### config.mk
export PLATFORM = asap7
export DESIGN_NAME = lcd_text_writer
export DESIGN_NICKNAME = d
export VERILOG_FILES = /design/src/rtl/lcd_text_writer.sv
export SDC_FILE = /design/constraint.sdc
export NUM_CORES = 1
export LEC_CHECK = 0
export BUFFER_PORTS_ARGS = -buffer_cell BUFx2_ASAP7_75t_R
export CORE_MARGIN = 1.2
export CORE_UTILIZATION = 35
export CORNER = TC
export CTS_CLUSTER_SIZE = 16
export DETAILED_ROUTE_END_ITERATION = 10
export PLACE_DENSITY = 0.64
export SLEW_MARGIN = 20
export SYNTH_ARGS = -nofsm -noshare
export SYNTH_HDL_FRONTEND = slang
export SYNTH_SLANG_ARGS = --single-unit
### constraint.sdc
# times in ps, capacitances in fF
create_clock -name clk -period 420 [get_ports clk]
set_clock_uncertainty 5 [all_clocks]
set_input_delay 63 -clock clk [delete_from_list [all_inputs] [get_ports clk]]
set_output_delay 63 -clock clk [all_outputs]
set_load 2 [all_outputs]
### src/rtl/lcd_text_writer.sv
// ---------------------------------------------------------------------------
// lcd_text_writer
//
// Accepts a stream of character codes through a valid/ready port. The codes
// are buffered in a small FIFO and turned into HD44780-style commands for a
// downstream LCD controller, which is driven through a request/busy
// handshake. The block keeps a text cursor (column and line) and interprets
// two control codes:
//   0x0A newline   : set the DDRAM address to the start of the other line
//   0x0C form feed : clear the display and home the cursor
// Every other code is written as a data byte at the cursor.
//
// Optional feature macro: LCD_WRITER_AUTOWRAP_EN
//   defined   : a printable code arriving at column COLS first triggers an
//               internal set-address command for the other line, and is then
//               written at column 0 of that line.
//   undefined : a printable code arriving at column COLS is discarded.
//
// Parameters
//   DEPTH  FIFO depth in entries, power of two, 2..64
//   COLS   visible columns per line, 1..31
//
// Ports
//   clk          single clock, all logic on its rising edge
//   rst_n        synchronous active-low reset
//   wr_valid     producer offers wr_char
//   wr_char      character code
//   wr_ready     FIFO can accept (transfer on wr_valid && wr_ready)
//   lcd_busy     busy flag from the LCD controller
//   lcd_enable   command request to the LCD controller
//   lcd_bus      {rs, rw, data[7:0]} for the current command
//   cursor_col   current column, 0..COLS
//   cursor_line  current line, 0 or 1
//   idle         FIFO empty, FSM idle and no wrap pending
// ---------------------------------------------------------------------------
module lcd_text_writer #(
   parameter int DEPTH = 8,
   parameter int COLS  = 16
) (
   input  logic       clk,
   input  logic       rst_n,
   input  logic       wr_valid,
   input  logic [7:0] wr_char,
   output logic       wr_ready,
   input  logic       lcd_busy,
   output logic       lcd_enable,
   output logic [9:0] lcd_bus,
   output logic [4:0] cursor_col,
   output logic       cursor_line,
   output logic       idle
);

   localparam int          AW       = (DEPTH > 1) ? $clog2(DEPTH) : 1;
   localparam logic [AW:0] FULL_CNT = (AW+1)'(DEPTH);
   localparam logic [4:0]  COL_MAX  = 5'(COLS);
   localparam logic [7:0]  CH_NL    = 8'h0A;
   localparam logic [7:0]  CH_FF    = 8'h0C;
   localparam logic [9:0]  CMD_CLR  = 10'h001;

   typedef enum logic [1:0] {
      IDLE = 2'd0,
      REQ  = 2'd1,
      ACK  = 2'd2,
      DONE = 2'd3
   } state_t;

   // What the DONE state must do to the cursor and FIFO for the command
   // currently in flight.
   typedef enum logic [1:0] {
      ACT_CHAR = 2'd0,
      ACT_NL   = 2'd1,
      ACT_FF   = 2'd2,
      ACT_WRAP = 2'd3
   } act_t;

   // FIFO storage and bookkeeping
   logic [7:0]    mem [DEPTH];
   logic [AW-1:0] wptr;
   logic [AW-1:0] rptr;
   logic [AW:0]   count;
   logic          full;
   logic          empty;
   logic          push;
   logic          pop;

   // Control
   state_t        state;
   act_t          act;
   logic          wrap_pend;
   logic          alive;      // low for the cycles a reset is being applied

   // Decode of the FIFO head
   logic [7:0]    head;
   logic [9:0]    nl_bus;
   logic [9:0]    dec_bus;
   act_t          dec_act;
   logic          dec_drop;
   logic          start;

   assign full     = (count == FULL_CNT);
   assign empty    = (count == '0);
   assign wr_ready = alive && !full;
   assign push     = wr_valid && wr_ready;
   assign idle     = alive && empty && (state == IDLE) && !wrap_pend;

   // A new round may begin only when the controller reports not busy; this
   // also keeps the block quiet after a reset taken mid-transaction until the
   // controller has finished whatever it was doing.
   assign start = (state == IDLE) && !empty && !lcd_busy;

   // Entries leave the FIFO either when their command completes, or straight
   // from IDLE when an overflowing character is discarded. The wrap command
   // leaves its character in place so it is written on the next round.
   assign pop = (start && dec_drop) || ((state == DONE) && (act != ACT_WRAP));

   always_comb begin
      head     = mem[rptr];
      nl_bus   = {3'b001, (cursor_line ? 7'h00 : 7'h40)};
      dec_act  = ACT_CHAR;
      dec_bus  = {2'b10, head};
      dec_drop = 1'b0;
      if (head == CH_NL) begin
         dec_act = ACT_NL;
         dec_bus = nl_bus;
      end else if (head == CH_FF) begin
         dec_act = ACT_FF;
         dec_bus = CMD_CLR;
      end else if (cursor_col >= COL_MAX) begin
`ifdef LCD_WRITER_AUTOWRAP_EN
         dec_act = ACT_WRAP;
         dec_bus = nl_bus;
`else
         dec_drop = 1'b1;
`endif
      end
   end

   // FIFO data array carries no reset; its contents are only meaningful
   // between the pointers.
   always_ff @(posedge clk) begin
      if (push) begin
         mem[wptr] <= wr_char;
      end
   end

   always_ff @(posedge clk) begin
      if (!rst_n) begin
         state       <= IDLE;
         act         <= ACT_CHAR;
         wptr        <= '0;
         rptr        <= '0;
         count       <= '0;
         lcd_enable  <= 1'b0;
         lcd_bus     <= '0;
         cursor_col  <= '0;
         cursor_line <= 1'b0;
         wrap_pend   <= 1'b0;
         alive       <= 1'b0;
      end else begin
         alive <= 1'b1;

         // Pointers wrap naturally because DEPTH is a power of two.
         if (push) begin
            wptr <= wptr + AW'(1);
         end
         if (pop) begin
            rptr <= rptr + AW'(1);
         end
         if (push && !pop) begin
            count <= count + (AW+1)'(1);
         end else if (pop && !push) begin
            count <= count - (AW+1)'(1);
         end

         case (state)
            IDLE: begin
               if (start && !dec_drop) begin
                  lcd_bus    <= dec_bus;
                  act        <= dec_act;
                  wrap_pend  <= (dec_act == ACT_WRAP);
                  lcd_enable <= 1'b1;
                  state      <= REQ;
               end
            end

            // Request held with a stable bus until the controller takes it.
            REQ: begin
               if (lcd_busy) begin
                  lcd_enable <= 1'b0;
                  state      <= ACK;
               end
            end

            ACK: begin
               if (!lcd_busy) begin
                  state <= DONE;
               end
            end

            DONE: begin
               case (act)
                  ACT_CHAR: begin
                     if (cursor_col < COL_MAX) begin
                        cursor_col <= cursor_col + 5'd1;
                     end
                  end
                  ACT_NL: begin
                     cursor_line <= ~cursor_line;
                     cursor_col  <= '0;
                  end
                  ACT_FF: begin
                     cursor_line <= 1'b0;
                     cursor_col  <= '0;
                  end
                  ACT_WRAP: begin
                     cursor_line <= ~cursor_line;
                     cursor_col  <= '0;
                     wrap_pend   <= 1'b0;
                  end
                  default: ;
               endcase
               state <= IDLE;
            end

            default: state <= IDLE;
         endcase
      end
   end

endmodule

### After elaboration in Yosys (flattened, before gate mapping)

Memories as Yosys holds them, arrays and structs flattened. A register that Yosys moved wholly into a read port is not among the register bits.
Cells that the tools add are included.

* add/subtract/negate cells: 5
* magnitude comparators: 2
* equal/unequal tests: 16
* muxes and demuxes: 28
* bitwise logic cells: 1
* reduce and logical (&&, ||, !) cells: 35

Operators by type and width (number)
* 10-bit 2-to-1 mux: 2
* 8-bit by 4-bit == test with 1-bit output, second input constant: 2
* 1-bit logical AND: 12
* 2-bit == test, second input constant: 5
* 1-bit 2-to-1 mux: 10
* 2-bit 2-to-1 mux: 5
* 5-bit case mux with 2 select lines: 1
* 3-bit AND reduction: 3
* 4-bit 2-to-1 mux: 2
* 2-bit inequality test, second input constant: 4
* 2-bit case mux with 4 select lines: 1
* 2-bit nonzero test: 4
* 1-bit zero test: 7
* 7-bit 2-to-1 mux: 1
* 3-bit by 1-bit adder with 3-bit output, second input constant: 2
* 3-bit 2-to-1 mux: 2
* 1-bit case mux with 2 select lines: 3
* 2-bit AND reduction: 3
* 5-bit by 1-bit adder with 5-bit output, second input constant: 1
* 5-bit >= comparator, second input constant: 1
* 5-bit less-than comparator, second input constant: 1
* 5-bit 2-to-1 mux: 1
* 4-bit by 1-bit adder with 4-bit output, second input constant: 1
* 2-bit by 1-bit == test with 1-bit output, second input constant: 2
* 9 further kinds: 11

* bits in registers: 33
* RAM bits: 64
* bits of input ports: 12
* output and inout bits: 19
* logic and storage cells: 99
* memories kept: 1

Memory list
* mem: depth 8, width 8, rd ports 1, clocked after Yosys merged registers in 1, wr ports 1, line 77 `logic [7:0] mem [DEPTH];`

### Longest topological paths before layout

Gate-level depths: netlist (run 1).

* depth after elaboration: 9
* gate-level depth with buffers: 14
* depth with buffers taken out: 12

### Least setup slack after synthesis (run 1)

No wires, ideal clock.

* kind: register -> register
* start point: register with a tool-made name
* end point: register count[2]
* setup time: 20.5 ps
* data arrival time: 411.9 ps
* data required time: 394.5 ps
* setup slack: -17.4 ps
* stages on the path, launching flop included: 15
* path buffers: 2
* clock period less this slack: 437.4 ps
* cells stage by stage: DFFHQNx1 BUFx6f NAND2x1 OA211x2 OR3x1 OA211x2 OA33x2 BUFx6f AND3x1 INVx1 FAx1 INVx1 AOI211x1 OR4x1 NAND2x1

RTL lines
* to (signal assigned): line 170 `count <= count + (AW+1)'(1);`
* to (signal assigned): line 172 `count <= count - (AW+1)'(1);`
* to (decl): line 80 `logic [AW:0] count;`

==> impl_metrics.yaml, run 1 <==
power_and_ir_drop:
  design_power_total_w: 0.000666
  powerDensity_mw_per_mm2: 8710
  max-vdd-ir-drop_uv: 2330
  leakagePower_nw: 71.0
worst_setup_path:
  critPathMaxFanout: 6
  crit_end: "count[2]$_SDFFE_PN0P_"
  reg2reg_depth: 13
  cp-end-kind: "flop"
  worst_ep_arrival_time_ps: 484
  reg2reg_slack_ps: -15
  crit_path_start_kind: "flop"
  crit_type: "reg2reg"
  cp.required_ps: 469
  r2r-end: "count[2]$_SDFFE_PN0P_"
global_routing:
  grt_start_max_net_pins: 34
  overflow: 0
  gr-usage-all-layers: 0.0606
  grt_pass1_vias: 4175
  grt_pass1_wl_mm: 2.09
timing:
  whs_ps: 14.8
  fmax_mhz: 2300
  tightest_slew_ps: 170
  relSlewSlack: 0.469
  fin_ws_ps: -15.0
  setup_viol: 1
  rsz0062_at_grt: "yes"
  drv_slew: 0
  fin_crit_sh: 1.04
  hold_violations: 0
  period_needed_ps: 435
layout:
  seq_area_um2: 28.6
  layout-drive-gt1-share: 0.319
  antenna_cells: 0
  syn2layout_area_growth_pct: 10.7
  layout.nets: 584
  multi_input_area_um2: 35.0
  fillers: 933
  stdcell_area_um2: 76.5
yosys:
  yosysUniqueCellTypes: 35
  ys.flop_type: "DFFHQNx1"
  ys_seq_area_frac: 0.414
  synth_cells: 544
  syn_nets: 557
  synthXorXnorAreaFrac: 0.00697
  synth_area_um2: 69.1
  async_reset_ff_frac: 0
  synth-compound-area-share: 0.259
  avgSynthCellArea_um2: 0.127
  synth_seq_cells: 98
  synth-adder-area-share: 0.00296
  yosys.area_share.simple: 0.237
  yosys_warnings: 1
  synth_comb_area_leader: "compound AO/OA/AOI/OAI gates"
route:
  ant_nets: 0
  wire_per_inst_um: 1.91
  first_pass_iters: 4
  wl_m2_um: 580
  drc: 0
  routed_via_density: 6.68
  drtIter0Drc: 67
  routed-wl-m4_um: 110
  vias: 4531
  routed_wl_mm: 1.30
  wl_m3_um: 588
placed_design:
  dp_hpwl_um: 955
  place_ws_ps: -10.8
  port_buffers: 29
  post_dp_cell_area_um2: 73.4
  gp_congestion: 0.550
outcome:
  status: "finished with violations"
  violations: "setup timing"
clock_network:
  ctsHoldBuffers: 0
  clkSinkCount: 98
  cts_buffers: 9
  cts.htree.levels: 3
  cts_max_path_buffers: 2
  cts_tree: "built"
  clk_pin_slew_worst_paths_ps: 31
  root_buffer: "BUFx4"
  clk_latency_ps: 68
die:
  core_um2: 193
  row_count: 51
  die-area_um2: 271
  die_w_um: 16.4
  dieHeight_um: 16.4
  floorplan.initialDensity: 0.359
  io_pins: 31
job:
  max_cap_viol_count: 0
worst_hold_path:
  worstHoldPathType: "in2reg"
## final cells by class
class | instances | share of cell area
clock buffers | 12 | 0.0231
clock inverters | 4 | 0.0111
tie cells | 1 | 0.000572
repair buffers | 52 | 0.0601
flip-flops and latches | 98 | 0.374
inverters | 60 | 0.0345
well taps | 102 | 0.0389
multi-input cells | 349 | 0.458
## per-stage QoR
stage	setup TNS, ps	cells	utilization
detailed placement	-10.8	660	0.381
global route	-28.2	678	0.397
finish	-15.0	678	0.397
global placement	-3.91	660	0.381
CTS	-12.2	676	0.395
floorplan	-16.5	544	-
## critical path: stages, from the launching register on
cell and delay [ps]:
DFFHQNx2 79, BUFx6f 29, NAND2x1 8, OA211x2 36
OR3x1 37, OA211x2 44, OA33x2 39, AND3x1 22
INVx1 13, FAx1 18, INVx1 18, AOI211x1 16
OR4x1 43, NAND2x1 12
## report_power, final
part	switching (W)	internal [W]
Clock	0.000101	0.0000888
Combinational	0.0000572	0.0000758
Sequential	0.0000221	0.000321
## logic make-up after synthesis
logic type               after synthesis
AND/OR/NAND/NOR                      183
AO/OA/AOI/OAI                        162
flip-flops                            98
buffers and inverters                 96
XOR/XNOR                               3
adder cells (fa/ha/maj)                1
other                                  1
## flip-flops by register name, summed over array words and instances, names as in the netlist, named ones only
name,cells
mem,64
lcd_bus,9
cursor_col,5
count,4
rptr,3
wptr,3
act,2
state,2
alive,1
cursor_line,1
lcd_enable,1
## per-layer routing
metal,share of wire,GRT usage,vias to the layer above
M5,0.014,0.0126,0
M3,0.45,0.112,193
M2,0.45,0.148,2446
M4,0.085,0.0233,15
M1,-,-,1877
M6,0,0,0
M7,0,0,-
## cells in the final DEF (no fill, tap or decap), drive strengths merged, types with 2 or more instances in the layout
cell type | synthesis | layout
AND4 | 7 | 7
AND2 | 26 | 26
AO211 | 4 | 4
AND3 | 14 | 14
BUF | 36 | 64
OR2 | 2 | 2
AOI211 | 6 | 6
NAND2 | 68 | 68
AO32 | 2 | 2
DFFHQN | 98 | 98
AO21 | 57 | 57
OA211 | 37 | 37
OR3 | 22 | 22
OR5 | 2 | 2
OA21 | 36 | 36
NOR2 | 37 | 37
AOI22 | 2 | 2
AOI21 | 10 | 10
OR4 | 3 | 3
INV | 60 | 62
OAI21 | 3 | 3
XNOR2 | 3 | 3
CKINVDC | 0 | 2
## synthesized netlist by cell type, types with 2 or more instances
| master | instances | area (um2) |
|---|---|---|
| DFFHQNx1 | 98 | 28.6 |
| NAND2x1 | 68 | 5.95 |
| INVx1 | 60 | 2.62 |
| AO21x1 | 56 | 4.90 |
| NOR2x1 | 37 | 3.24 |
| OA211x2 | 37 | 4.32 |
| OA21x2 | 36 | 3.67 |
| BUFx2 | 30 | 2.19 |
| AND2x2 | 26 | 2.27 |
| OR3x1 | 22 | 1.92 |
| AND3x1 | 13 | 1.14 |
| AOI21x1 | 10 | 1.17 |
| AND4x1 | 7 | 0.714 |
| AOI211x1 | 6 | 1.05 |
| AO211x2 | 4 | 0.933 |
| BUFx3 | 3 | 0.262 |
| BUFx6f | 3 | 0.437 |
| OAI21x1 | 3 | 0.350 |
| OR4x1 | 3 | 0.306 |
| XNOR2x2 | 3 | 0.481 |
| AO32x1 | 2 | 0.233 |
| AOI22x1 | 2 | 0.292 |
| OR2x2 | 2 | 0.175 |
| OR5x1 | 2 | 0.233 |
## repair_timing
item,in CTS,in global routing
setup endpoints to repair,1,1
pin swaps,0,4
setup buffers,0,2
resized for setup,2,5
## worst min-delay path by stage
stage	startpoint	to	slack [ps]	cells after the start
2_1_floorplan	rst_n	alive$_DFF_P_	47	0
3_3_place_gp	lcd_bus[9]$_SDFFE_PN0P_	lcd_bus[9]$_SDFFE_PN0P_	54	1
3_5_place_dp	lcd_bus[9]$_SDFFE_PN0P_	lcd_bus[9]$_SDFFE_PN0P_	56	1
4_1_cts	wr_char[7]	mem[1][7]$_DFFE_PP_	13	2
5_1_grt	wr_char[7]	mem[0][7]$_DFFE_PP_	10	2
6_report	wr_char[7]	mem[1][7]$_DFFE_PP_	15	2
Note: power is estimated with default switching activity, not from simulation.
==> inputs of run 2 (changes only) <==
--- a/config.mk
+++ b/config.mk
@@ -5,13 +5,15 @@
 export SDC_FILE = /design/constraint.sdc
 export NUM_CORES = 1
 export LEC_CHECK = 0
+export ABC_AREA = 1
 export BUFFER_PORTS_ARGS = -buffer_cell BUFx2_ASAP7_75t_R
 export CORE_MARGIN = 1.2
 export CORE_UTILIZATION = 35
 export CORNER = TC
 export CTS_CLUSTER_SIZE = 16
 export DETAILED_ROUTE_END_ITERATION = 10
-export PLACE_DENSITY = 0.64
+export PLACE_DENSITY = 0.63
+export RECOVER_POWER = 100
 export SLEW_MARGIN = 20
 export SYNTH_ARGS = -nofsm -noshare
 export SYNTH_HDL_FRONTEND = slang
==> constraint.sdc (replaced) <==
# times in ps, capacitances in fF
create_clock -name clk -period 400 [get_ports clk]
set_clock_uncertainty 5 [all_clocks]
set_input_delay 60 -clock clk [delete_from_list [all_inputs] [get_ports clk]]
set_output_delay 60 -clock clk [all_outputs]
set_load 2 [all_outputs]
==> run 2 against run 1 <==
Sequential power up 2%; critical path type unchanged; die area is 17% higher; largest power group unchanged; non-clock buffer count increased by 53; clock-buffer cell count stayed put; the run still ends with setup timing unresolved; final cell count up 29%.
==> impl_metrics.yaml, run 2 <==
die:
  die_w_um: 17.8
  row_count: 56
  floorplan.initialDensity: 0.358
  core_um2: 231
  io_pins: 31
  dieHeight_um: 17.8
  die-area_um2: 316
worst_setup_path:
  crit_buf_inv: 4
  reg2reg_slack_ps: -33
  critPathMaxFanout: 6
  worstPathCellList: "BUFx6f, BUFx6f, AOI21x1, NAND2x1, INVx1, OAI21x1, NAND2x1, NOR2x1, NAND2x2, AOI21x1, NOR2x2, AOI21x1, NAND2x1, FAx1, INVx1, OAI21x1, NAND2x1, OAI21x1, NOR2x2"
  crit_family: "simple AND/OR/NAND/NOR gates"
  crit_type: "reg2reg"
  cp.required_ps: 450
  cp_slowest_cell: "DFFHQNx2"
  r2r-end: "count[2]$_SDFFE_PN0P_"
  cpPeakStageDelay_ps: 71
  cp-end-kind: "flop"
  worst_ep_arrival_time_ps: 482
  reg2reg_depth: 19
  cpMostUsedCell: "NAND2x1"
  crit_path_start_kind: "flop"
timing:
  relSlewSlack: 0.649
  fmax_mhz: 2310
  hold_violations: 0
  setup_viol: 7
  rsz0062_at_grt: "yes"
  drv_slew: 0
  whs_ps: 15.0
  period_needed_ps: 433
  tightest_slew_ps: 112
  fin_ws_ps: -32.8
  fin_crit_sh: 1.08
worst_hold_path:
  worstHoldPathType: "in2reg"
  whs_endpoint: "mem[3][3]$_DFFE_PP_"
  min_from: "wr_char[3]"
  whs_path_depth: 2
clock_network:
  clk_latency_ps: 68
  cts_max_path_buffers: 2
  cts.htree.levels: 3
  cts_tree: "built"
  clkSinkCount: 98
  clk_pin_slew_worst_paths_ps: 30
  cts_buffers: 9
  ctsHoldBuffers: 0
  root_buffer: "BUFx4"
yosys:
  yosys_warnings: 1
  synth_commonest_cells: "105 x NAND2x1, 98 x DFFHQNx1, 89 x INVx1"
  synth_area_um2: 82.6
  synth_seq_cells: 98
  synth_top_cell_by_area: "DFFHQNx1"
  synth_area_leaders: "DFFHQNx1 35%, NAND2x1 11%, NOR2x1 7.9%, AOI21x1 7.6%, OAI21x1 6.8%"
  ys.flop_type: "DFFHQNx1"
  synth_top_area_share: 0.346
  ys_seq_area_frac: 0.346
  yosysUniqueCellTypes: 31
  synth.most_common_cell: "NAND2x1"
  synth_cells: 682
  async_reset_ff_frac: 0
  syn_nets: 695
  avgSynthCellArea_um2: 0.121
layout:
  largest_register_ffs: 64
  stdcell_area_um2: 93.1
  largest-register: "mem"
  layout-drive-gt1-share: 0.310
  final_cell_mix: "102 x NAND2x1, 96 x DFFHQNx1, 89 x INVx1, 75 x NOR2x1"
  top_regs: "mem x64, lcd_bus x9, cursor_col x5"
  syn2layout_area_growth_pct: 12.7
  antenna_cells: 0
  layout.nets: 774
  layout.cells.most_common: "NAND2x1"
outcome:
  violations: "setup timing"
  status: "finished with violations"
global_routing:
  grt_pass1_wl_mm: 2.46
  grt_start_max_net_pins: 29
  overflow: 0
  gr-usage-all-layers: 0.0594
  grt_pass1_vias: 5057
power_and_ir_drop:
  leakagePower_nw: 93.8
  powerDensity_mw_per_mm2: 7540
  design_power_total_w: 0.000702
  max-vdd-ir-drop_uv: 2590
route:
  routed-wl-m4_um: 72
  top_layer_used: "M5"
  wl_m2_um: 669
  routed_wl_mm: 1.48
  drc: 0
  first_pass_iters: 3
  ant_nets: 0
  routed_via_density: 6.16
  wire_per_inst_um: 1.68
  drtIter0Drc: 96
  vias: 5398
  wl_m3_um: 704
placed_design:
  dp_hpwl_mm: 1.09
  post_dp_cell_area_um2: 89.6
  gp_congestion: 0.530
  port_buffers: 29
job:
  max_cap_viol_count: 0
[run 2: layer usage]
metal | up-vias | track usage
M5 | 0 | 0.0137
M4 | 31 | 0.0149
M1 | 2300 | -
M2 | 2929 | 0.145
M6 | 0 | 0
M7 | - | 0
M3 | 138 | 0.116
[run 2: final cells by class]
class	instances	area (um2)
tap	112	3.27
clock inverter	3	0.262
sequential	98	28.6
inverter	98	4.53
timing repair inverter	1	0.102
clock buffer	12	1.55
tie	1	0.0437
fill	1186	138
timing repair buffer	105	9.84
multi-input combinational	447	44.9
[run 2: what timing repair did]
item,in CTS,in global routing
setup endpoints to repair,17,19
gates resized for setup,9,6
gates cloned,4,0
setup buffers,5,4
pin swaps,13,10
[run 2: per-stage QoR]
step           worst slack [ps]  cells  TNS, ps  utilization
4_1_cts                   -32.5    873    -54.4        0.401
3_3_place_gp              -40.3    849     -103        0.388
3_5_place_dp              -45.9    849     -152        0.388
6_report                  -32.8    877    -72.6        0.403
5_1_grt                   -52.8    877     -252        0.403
2_1_floorplan             -34.1    682    -34.1            -
[run 2: worst max-delay path by stage]
stage	start	endpoint	slack, ps	depth (start not counted)
6_report	flop	count[2]$_SDFFE_PN0P_	-33	19
5_1_grt	flop	count[2]$_SDFFE_PN0P_	-53	19
4_1_cts	flop	count[2]$_SDFFE_PN0P_	-33	19
3_3_place_gp	flop	count[2]$_SDFFE_PN0P_	-40	18
3_5_place_dp	flop	count[2]$_SDFFE_PN0P_	-46	18
2_1_floorplan	flop	count[2]$_SDFFE_PN0P_	-34	20
[run 2: worst reg2reg max path: cells and delay by family (launching register included)]
kind,cells,stage delay (ps)
DFF,1,71
and+or+nand+nor,8,137
buffers and inverters,4,93
adders and majority gates,1,28
AOI/OAI and AO/OA,6,87
[run 2: logic make-up after synthesis]
kind of cell / synth area share
other: 0.000529
adder cells (fa/ha/maj): 0.00247
AO/OA/AOI/OAI: 0.260
XOR/XNOR: 0.00212
buffers and inverters: 0.112
flip-flops: 0.346
AND/OR/NAND/NOR: 0.277
[run 2: power breakdown]
part	total, W	leakage, nW	internal, W	switching [W]
logic	0.000176	69.9	0.0000884	0.0000873
registers	0.000351	21.6	0.000330	0.0000206
clock network	0.000176	2.30	0.0000764	0.0000994
